--- config.mk ---
export PLATFORM = ihp-sg13g2
export DESIGN_NAME = uart_byte_rx
export DESIGN_NICKNAME = d
export VERILOG_FILES = /design/src/rtl/uart_byte_rx.sv
export SDC_FILE = /design/constraint.sdc
export NUM_CORES = 1
export LEC_CHECK = 0
export BUFFER_PORTS_ARGS = -buffer_cell sg13g2_buf_2
export CORE_MARGIN = 18
export CORE_UTILIZATION = 40
export DETAILED_ROUTE_END_ITERATION = 8
export GPL_ROUTABILITY_DRIVEN = 0
export HOLD_SLACK_MARGIN = 0.15
export PLACE_DENSITY = 0.62
export SETUP_SLACK_MARGIN = 0.4
export SKIP_CTS_REPAIR_TIMING = 1
export SLEW_MARGIN = 20
export SYNTH_ARGS = -nofsm -noshare
export SYNTH_HDL_FRONTEND = slang
export SYNTH_SLANG_ARGS = --single-unit
--- constraint.sdc ---
create_clock -name Clk -period 1.6 [get_ports Clk]
set_input_delay 0.08 -clock Clk [delete_from_list [all_inputs] [get_ports Clk]]
set_output_delay 0.08 -clock Clk [all_outputs]
set_load 0.02 [all_outputs]
--- src/rtl/uart_byte_rx.sv ---
// UART byte receiver (8N1, LSB first) with its own 16x oversampling tick and a 7-sample majority vote per bit.
// Latency: start edge to Rx_Done is about (9*16+13)*(DIV+1)+3 Clk; the sync/edge-detect path adds 3 Clk.
// Backpressure: none. Rx_Done and Frame_Err are single-Clk strobes, and Data_Byte holds until the next good frame.
module uart_byte_rx #(
    parameter int unsigned SYS_CLK = 50_000_000
) (
    input  logic       Clk,
    input  logic       Rst_n,
    input  logic [2:0] Baud_Set,
    input  logic       Rs232_Rx,
    output logic [7:0] Data_Byte,
    output logic       Rx_Done,
    output logic       Frame_Err,
    output logic       Rx_Busy
);

    typedef enum logic [1:0] {
        IDLE  = 2'd0,
        START = 2'd1,
        DATA  = 2'd2,
        STOP  = 2'd3
    } state_t;

    function automatic logic [8:0] div_of(input int unsigned baud);
        return 9'(SYS_CLK / (baud * 32'd16) - 32'd1);
    endfunction

    function automatic logic [8:0] div_for(input logic [2:0] sel);
        logic [8:0] d;
        case (sel)
            3'd0:    d = div_of(32'd9600);
            3'd1:    d = div_of(32'd19200);
            3'd2:    d = div_of(32'd38400);
            3'd3:    d = div_of(32'd57600);
            3'd4:    d = div_of(32'd115200);
            3'd5:    d = div_of(32'd230400);
            3'd6:    d = div_of(32'd460800);
            default: d = div_of(32'd921600);
        endcase
        return d;
    endfunction

    state_t     state;
    state_t     state_nxt;
    logic       sync1;
    logic       sync2;
    logic       sync3;
    logic       fall;
    logic [8:0] div_lat;
    logic [8:0] tick_cnt;
    logic       tick;
    logic [3:0] sub_cnt;
    logic [3:0] bit_idx;
    logic [2:0] acc;
    logic [3:0] vote_sum;
    logic       voted;
    logic       in_window;
    logic       decide;
    logic       bit_end;
    logic [7:0] shreg;
    logic       busy_nxt;
    logic       done_nxt;
    logic       ferr_nxt;
    logic       load_byte;
    logic       start_frame;

    // Sync flops come out of reset at the idle-line level so release never looks like a start edge.
    always_ff @(posedge Clk or negedge Rst_n) begin
        if (!Rst_n) begin
            sync1 <= 1'b1;
            sync2 <= 1'b1;
            sync3 <= 1'b1;
        end else begin
            sync1 <= Rs232_Rx;
            sync2 <= sync1;
            sync3 <= sync2;
        end
    end

    assign fall      = !sync2 && sync3;
    assign tick      = Rx_Busy && (tick_cnt == div_lat);
    assign in_window = (sub_cnt >= 4'd6) && (sub_cnt <= 4'd12);
    assign decide    = tick && (sub_cnt == 4'd12);
    assign bit_end   = tick && (sub_cnt == 4'd15);
    // The seventh sample is folded in combinationally so the decision lands on the sub-tick-12 tick itself.
    assign vote_sum  = {1'b0, acc} + {3'b000, sync2};
    assign voted     = (vote_sum >= 4'd4);

    always_comb begin
        state_nxt   = state;
        busy_nxt    = Rx_Busy;
        done_nxt    = 1'b0;
        ferr_nxt    = 1'b0;
        load_byte   = 1'b0;
        start_frame = 1'b0;
        case (state)
            IDLE: begin
                if (fall) begin
                    start_frame = 1'b1;
                    busy_nxt    = 1'b1;
                    state_nxt   = START;
                end
            end
            START: begin
                if (decide && voted) begin
                    busy_nxt  = 1'b0;
                    state_nxt = IDLE;
                end else if (bit_end) begin
                    state_nxt = DATA;
                end
            end
            DATA: begin
                if (bit_end && (bit_idx == 4'd8)) begin
                    state_nxt = STOP;
                end
            end
            STOP: begin
                // Leaving mid stop bit leaves room to catch a back-to-back start edge.
                if (decide) begin
                    busy_nxt  = 1'b0;
                    state_nxt = IDLE;
                    if (voted) begin
                        done_nxt  = 1'b1;
                        load_byte = 1'b1;
                    end else begin
                        ferr_nxt  = 1'b1;
                    end
                end
            end
            default: begin
                busy_nxt  = 1'b0;
                state_nxt = IDLE;
            end
        endcase
    end

    always_ff @(posedge Clk or negedge Rst_n) begin
        if (!Rst_n) begin
            state     <= IDLE;
            Rx_Busy   <= 1'b0;
            Rx_Done   <= 1'b0;
            Frame_Err <= 1'b0;
            Data_Byte <= 8'h00;
            div_lat   <= 9'd0;
        end else begin
            state     <= state_nxt;
            Rx_Busy   <= busy_nxt;
            Rx_Done   <= done_nxt;
            Frame_Err <= ferr_nxt;
            if (load_byte) begin
                Data_Byte <= shreg;
            end
            if (start_frame) begin
                div_lat <= div_for(Baud_Set);
            end
        end
    end

    always_ff @(posedge Clk or negedge Rst_n) begin
        if (!Rst_n) begin
            tick_cnt <= 9'd0;
            sub_cnt  <= 4'd0;
            bit_idx  <= 4'd0;
            acc      <= 3'd0;
            shreg    <= 8'h00;
        end else if (state == IDLE) begin
            tick_cnt <= 9'd0;
            sub_cnt  <= 4'd0;
            bit_idx  <= 4'd0;
            acc      <= 3'd0;
        end else begin
            tick_cnt <= tick ? 9'd0 : tick_cnt + 9'd1;
            if (tick) begin
                sub_cnt <= sub_cnt + 4'd1;
                if (in_window) begin
                    acc <= acc + {2'b00, sync2};
                end else if (sub_cnt == 4'd13) begin
                    acc <= 3'd0;
                end
            end
            if (bit_end) begin
                bit_idx <= bit_idx + 4'd1;
            end
            if ((state == DATA) && decide) begin
                shreg <= {voted, shreg[7:1]};
            end
        end
    end

endmodule
Word-level counts from Yosys, hierarchy flattened:

Index checks and enable logic that the tools add are counted.
W data, S select, Z words.

* mux-type cells: 29
* shift-type cells: 0
* bitwise logic cells: 1
* magnitude comparators: 3
* $add $sub $neg: 5
* equality and inequality tests: 19
* multipliers: 0
* reduce and logical (&&, ||, !) cells: 19
* div/mod/pow operators: 0

Operators with widths (count)
* $pmux W9 S7: 1
* $mux W9: 2
* $eq A4 B4 Y1 const B: 4
* $mux W4: 4
* $mux W3: 4
* $mux W1: 11
* $mux W2: 5
* $add A9 B1 Y9 const B: 1
* $eq A3 B3 Y1 const B: 3
* $eq A9 B9 Y1: 1
* $add A4 B1 Y4 const B: 2
* $ge A4 B3 Y1 const B: 2
* $logic_and A1 B1 Y1: 8
* $ne A2 B2 Y1 const B: 4
* $pmux W2 S4: 1
* $reduce_and A4 Y1: 2
* $eq A3 B2 Y1 const B: 2
* $reduce_bool A3 Y1: 2
* $add A3 B1 Y4: 1
* $eq A2 B2 Y1 const B: 2
* $le A4 B4 Y1 const B: 1
* $reduce_and A2 Y1: 2
* $reduce_bool A2 Y1: 2
* $add A3 B1 Y3: 1
* other kinds (8): 8

* flip-flop bits (word level): 53
* memory bits (read-only): 0
* input port bits: 6
* bits in latches: 0
* bits in writable memories: 0
* memories: 0

Depth between registers and ports, before layout:

* depth in word-level cells: 6
* depth in mapped cells: 7
* depth with buffers taken out: 5

Worst setup path before layout:

OpenSTA, ideal clock, no wires.

* path type: reg-to-reg
* start point: register tick_cnt[5]
* end point: register shreg[1]
* cell stages (with the launch flop): 8
* clock period less this slack: 1.279 ns
* buffers on the path: 2
* arrival time: 1.161 ns
* path slack: 0.321 ns
* cell sequence: dfrbpq_1 > xnor2_1 > and4_1 > buf_8 > nand3_1 > or4_1 > buf_4 > mux2_1

* cells in the longest elaborated chain, start to end: 5

Ends and longest elaborated chain
* start, declared: line 50 `logic [8:0] tick_cnt;`
* start signal, assigned: line 172 `tick_cnt <= tick ? 9'd0 : tick_cnt + 9'd1;`
* $eq A9 B9 Y1: line 81 `assign tick = Rx_Busy && (tick_cnt == div_lat);`
* $logic_and A1 B1 Y1: line 81
* $logic_and A1 B1 Y1: line 83 `assign decide = tick && (sub_cnt == 4'd12);`
* $logic_and A1 B1 Y1: line 184 `if ((state == DATA) && decide) begin`
* $reduce_and A2 Y1 (no line)
* end signal, assigned: line 185 `shreg <= {voted, shreg[7:1]};`
* end, declared: line 60 `logic [7:0] shreg;`

Every way passes these cells.
A chain may end at the register's enable or synchronous reset.

Worst setup path in the final report:

* start point: register tick_cnt[5]
* end point: register Data_Byte[5]

* cells in the longest elaborated chain, start to end: 5

Ends and longest elaborated chain
* $eq A9 B9 Y1: line 81
* $logic_and A1 B1 Y1: line 81
* $logic_and A1 B1 Y1: line 83
* $mux W1: line 119 `if (decide) begin`
* $mux W1: line 96 `case (state)`
* end signal, assigned: line 151 `Data_Byte <= shreg;`
* end, declared: line 11 `output logic [7:0] Data_Byte,`

Every way passes these cells.

==> flow_metrics.env <==
export IMPL_final_setup_skew_ps=8.378
export IMPL_ir_drop_mv=9.947
export IMPL_ys_seq_area_share_pct=57.42
export IMPL_use_metal3_pct=7.819
export IMPL_dp_cells=256
export IMPL_synthesis_instances=231
export IMPL_synth_nets=237
export IMPL_cts_root_buf="buf_4"
export IMPL_clkPwrFrac_pct=17.6
export IMPL_worstHoldPathCells=0
export IMPL_tightestPinTransition_ps=282.7
export IMPL_fp_coreArea_um2=10830
export IMPL_dieHeight_um=142.3
export IMPL_internal_power_mw=2.399
export IMPL_seqPwrFrac_pct=69.3
export IMPL_power_leakage_nw=380.8
export IMPL_dr_pass1_iters=4
export IMPL_crit_required_ps=1720
export IMPL_end_kind="flop"
export IMPL_tap_cells=0
export IMPL_metal2_usage_pct=11.11
export IMPL_drv_fanout=0
export IMPL_grt_pass1_vias=1696
export IMPL_wl_per_cell_um=22.93
export IMPL_status="complete, no violations"
export IMPL_r2r_slack_ps=230
export IMPL_final_cells=296
export IMPL_drt_total_wl_mm=6.787
export IMPL_yosysWarningCount=1
export IMPL_insertion_delay_ps=230
export IMPL_drtIter0Drc=87
export IMPL_diodes=0
export IMPL_fmax_ghz=0.7318
export IMPL_synth_ff_type="dfrbpq_1"
export IMPL_io_pins=17
export IMPL_fin_nets=297
export IMPL_area_delta_synth_final_pct=14.29
export IMPL_fin_crit_sh_pct=85.40
export IMPL_clock_path_buffers=2
export IMPL_pwr_share_comb_pct=13.1
export IMPL_path_max_fanout=8
export IMPL_netlist_area_um2=4521
export IMPL_ff_latch_area_um2=2616
export IMPL_fill_cells=629
export IMPL_die_area_um2=20260
export IMPL_min_to="sync2"
export IMPL_drive_gt1_share_pct=16.22
export IMPL_grt_pass1_wl_mm=10.42
export IMPL_place_hpwl_mm=4.834
export IMPL_power_switching_uw=570.5
export IMPL_grt_busiest_layer="Metal2"
export IMPL_grt_overflow=0
export IMPL_ys_seq_elements=53
export IMPL_finalSetupViolCount=0
export IMPL_grt_usage_pct=4.646
export IMPL_dieWidth_um=142.3
export IMPL_cp_start_kind="flop"
export IMPL_antenna_found_initial=0
export IMPL_clock_sinks=53
export IMPL_numCtsBuffers=9
export IMPL_period_needed_ps=1366
export IMPL_maxCapViolations=0
export IMPL_r2r_end="Data_Byte[5]"
export IMPL_arrival_ps=1480
export IMPL_clkTransAtPathRegs_ps=50
export IMPL_ctsHtreeMaxLevel=3
export IMPL_avgViaCountPerCell=5.973
export IMPL_port_buffers=16
export IMPL_finalHoldViolCount=0
export IMPL_hold_start="sync1"
export IMPL_grt_use_metal4_pct=0
export IMPL_ff2ff_path_depth=7
export IMPL_multi_input_area_um2=1789
export IMPL_critPathKind="reg2reg"
export IMPL_slew_viol_final=0
export IMPL_tns_ps=0
export IMPL_num_rows=27
export IMPL_min_path_type="reg2reg"
export IMPL_drcViolationCount=0
export IMPL_rsz0062_at_grt="yes"
export IMPL_vias=1768
export IMPL_synth_distinct_cells=26
export IMPL_antenna_left=0
export IMPL_avgSynthCellArea_um2=19.57
export IMPL_p_sw_share_pct=19.21
export IMPL_grt_max_degree=9
export IMPL_cts_tree="built"
export IMPL_power_density_nw_per_um2=574.7
export IMPL_relSlewSlack_pct=88.73
export IMPL_reg2reg_from="tick_cnt[5]"
export IMPL_initial_core_util_pct=41.76
power groups by stage:
stage / Clock (mW) / Sequential [mW] / Combinational [mW]
finish: 0.521 / 2.06 / 0.389
global route: 0.584 / 2.07 / 0.434
CTS: 0.540 / 2.06 / 0.316
detailed placement: 0 / 2.09 / 0.312
global placement: 0 / 2.08 / 0.308
floorplan: 0 / 2.06 / 0.270
sequential cells by signal, summed over array words and instances (netlist names):
name,flops
bit_idx,4
Data_Byte,8
Rx_Busy,1
sub_cnt,4
state,2
acc,3
Rx_Done,1
shreg,8
sync2,1
div_lat,9
sync3,1
sync1,1
tick_cnt,9
Frame_Err,1
layout by cell type (no fill, tap or decap), types with 2 or more instances in the layout:
cell type / instances
nand2_1: 16
nand2b_1: 3
nor2_1: 19
buf_2: 17
nand4_1: 12
or4_1: 2
nor3_1: 3
nand3_1: 4
xnor2_1: 21
nand3b_1: 5
buf_1: 36
mux2_1: 18
nor2b_1: 6
and4_1: 2
and4_2: 3
xor2_1: 4
inv_1: 14
buf_4: 13
dfrbpq_1: 42
dlygate4sd3_1: 5
nor4_1: 4
a21oi_1: 10
dfrbpq_2: 11
a21o_1: 3
o21ai_1: 16
cells in the mapped netlist, types with 6 or more instances:
| master | instances | area [µm²] |
|---|---|---|
| nor2_1 | 20 | 145.2 |
| inv_1 | 11 | 59.88 |
| nor2b_1 | 6 | 54.43 |
| o21ai_1 | 16 | 145.2 |
| a21oi_1 | 10 | 90.72 |
| dfrbpq_1 | 53 | 2596 |
| nand2_1 | 17 | 123.4 |
| nand4_1 | 12 | 130.6 |
| xnor2_1 | 21 | 304.8 |
| mux2_1 | 18 | 326.6 |
critical path, stage by stage, from the launching register on:
cell	delay, ps
dfrbpq_2	200
xnor2_1	110
and4_2	240
buf_1	90
and4_1	170
nand4_1	150
buf_4	150
mux2_1	140
per-stage QoR:
step	worst slack, ps	hold WS [ps]	util [%]	power (mW)	area (µm²)
2_1_floorplan	395.3	130.8	-	2.334	4543
3_3_place_gp	132.6	185.9	43.56	2.390	4716
3_5_place_dp	136.6	185.6	43.56	2.400	4716
4_1_cts	118.4	-70.37	45.18	2.916	4892
5_1_grt	140.2	207.9	47.73	3.087	5167
6_report	233.6	198.8	47.73	2.970	5167
layer usage:
metal / vias to the layer above / share of wire, % / wire length, µm
Metal5: - / 0 / 0
Metal4: 0 / 1.7 / 118
Metal3: 16 / 44 / 2984
Metal2: 785 / 54 / 3684
Metal1: 967 / - / -
kinds of logic (layout without fill, tap and decap cells):
group	count (synthesis)	count (layout)	share of synthesized area, %
XOR/XNOR	25	25	8.026
buffers and inverters	20	85	3.371
flip-flops	53	53	57.42
AO/OA/AOI/OAI	30	30	6.299
multiplexers	18	18	7.223
AND/OR/NAND/NOR	85	85	17.66
how the worst max path moves through the flow:
stage | slack (ps) | cells after the start | end | startpoint
6_report | 230 | 7 | Data_Byte[5] | tick_cnt[5]
3_3_place_gp | 130 | 5 | shreg[7] | div_lat[6]
3_5_place_dp | 140 | 5 | shreg[7] | div_lat[6]
2_1_floorplan | 400 | 7 | Data_Byte[0] | tick_cnt[8]
4_1_cts | 120 | 5 | shreg[1] | div_lat[6]
5_1_grt | 140 | 7 | Data_Byte[7] | tick_cnt[5]
cell type report:
| cell class | count | share of cell area, % |
|---|---|---|
| multi-input combinational | 158 | 34.62 |
| clock buffer | 13 | 3.090 |
| sequential | 53 | 50.63 |
| clock inverter | 3 | 0.3160 |
| timing repair buffer | 58 | 10.18 |
| inverter | 11 | 1.159 |
Note: power is estimated with default switching activity, not from simulation.
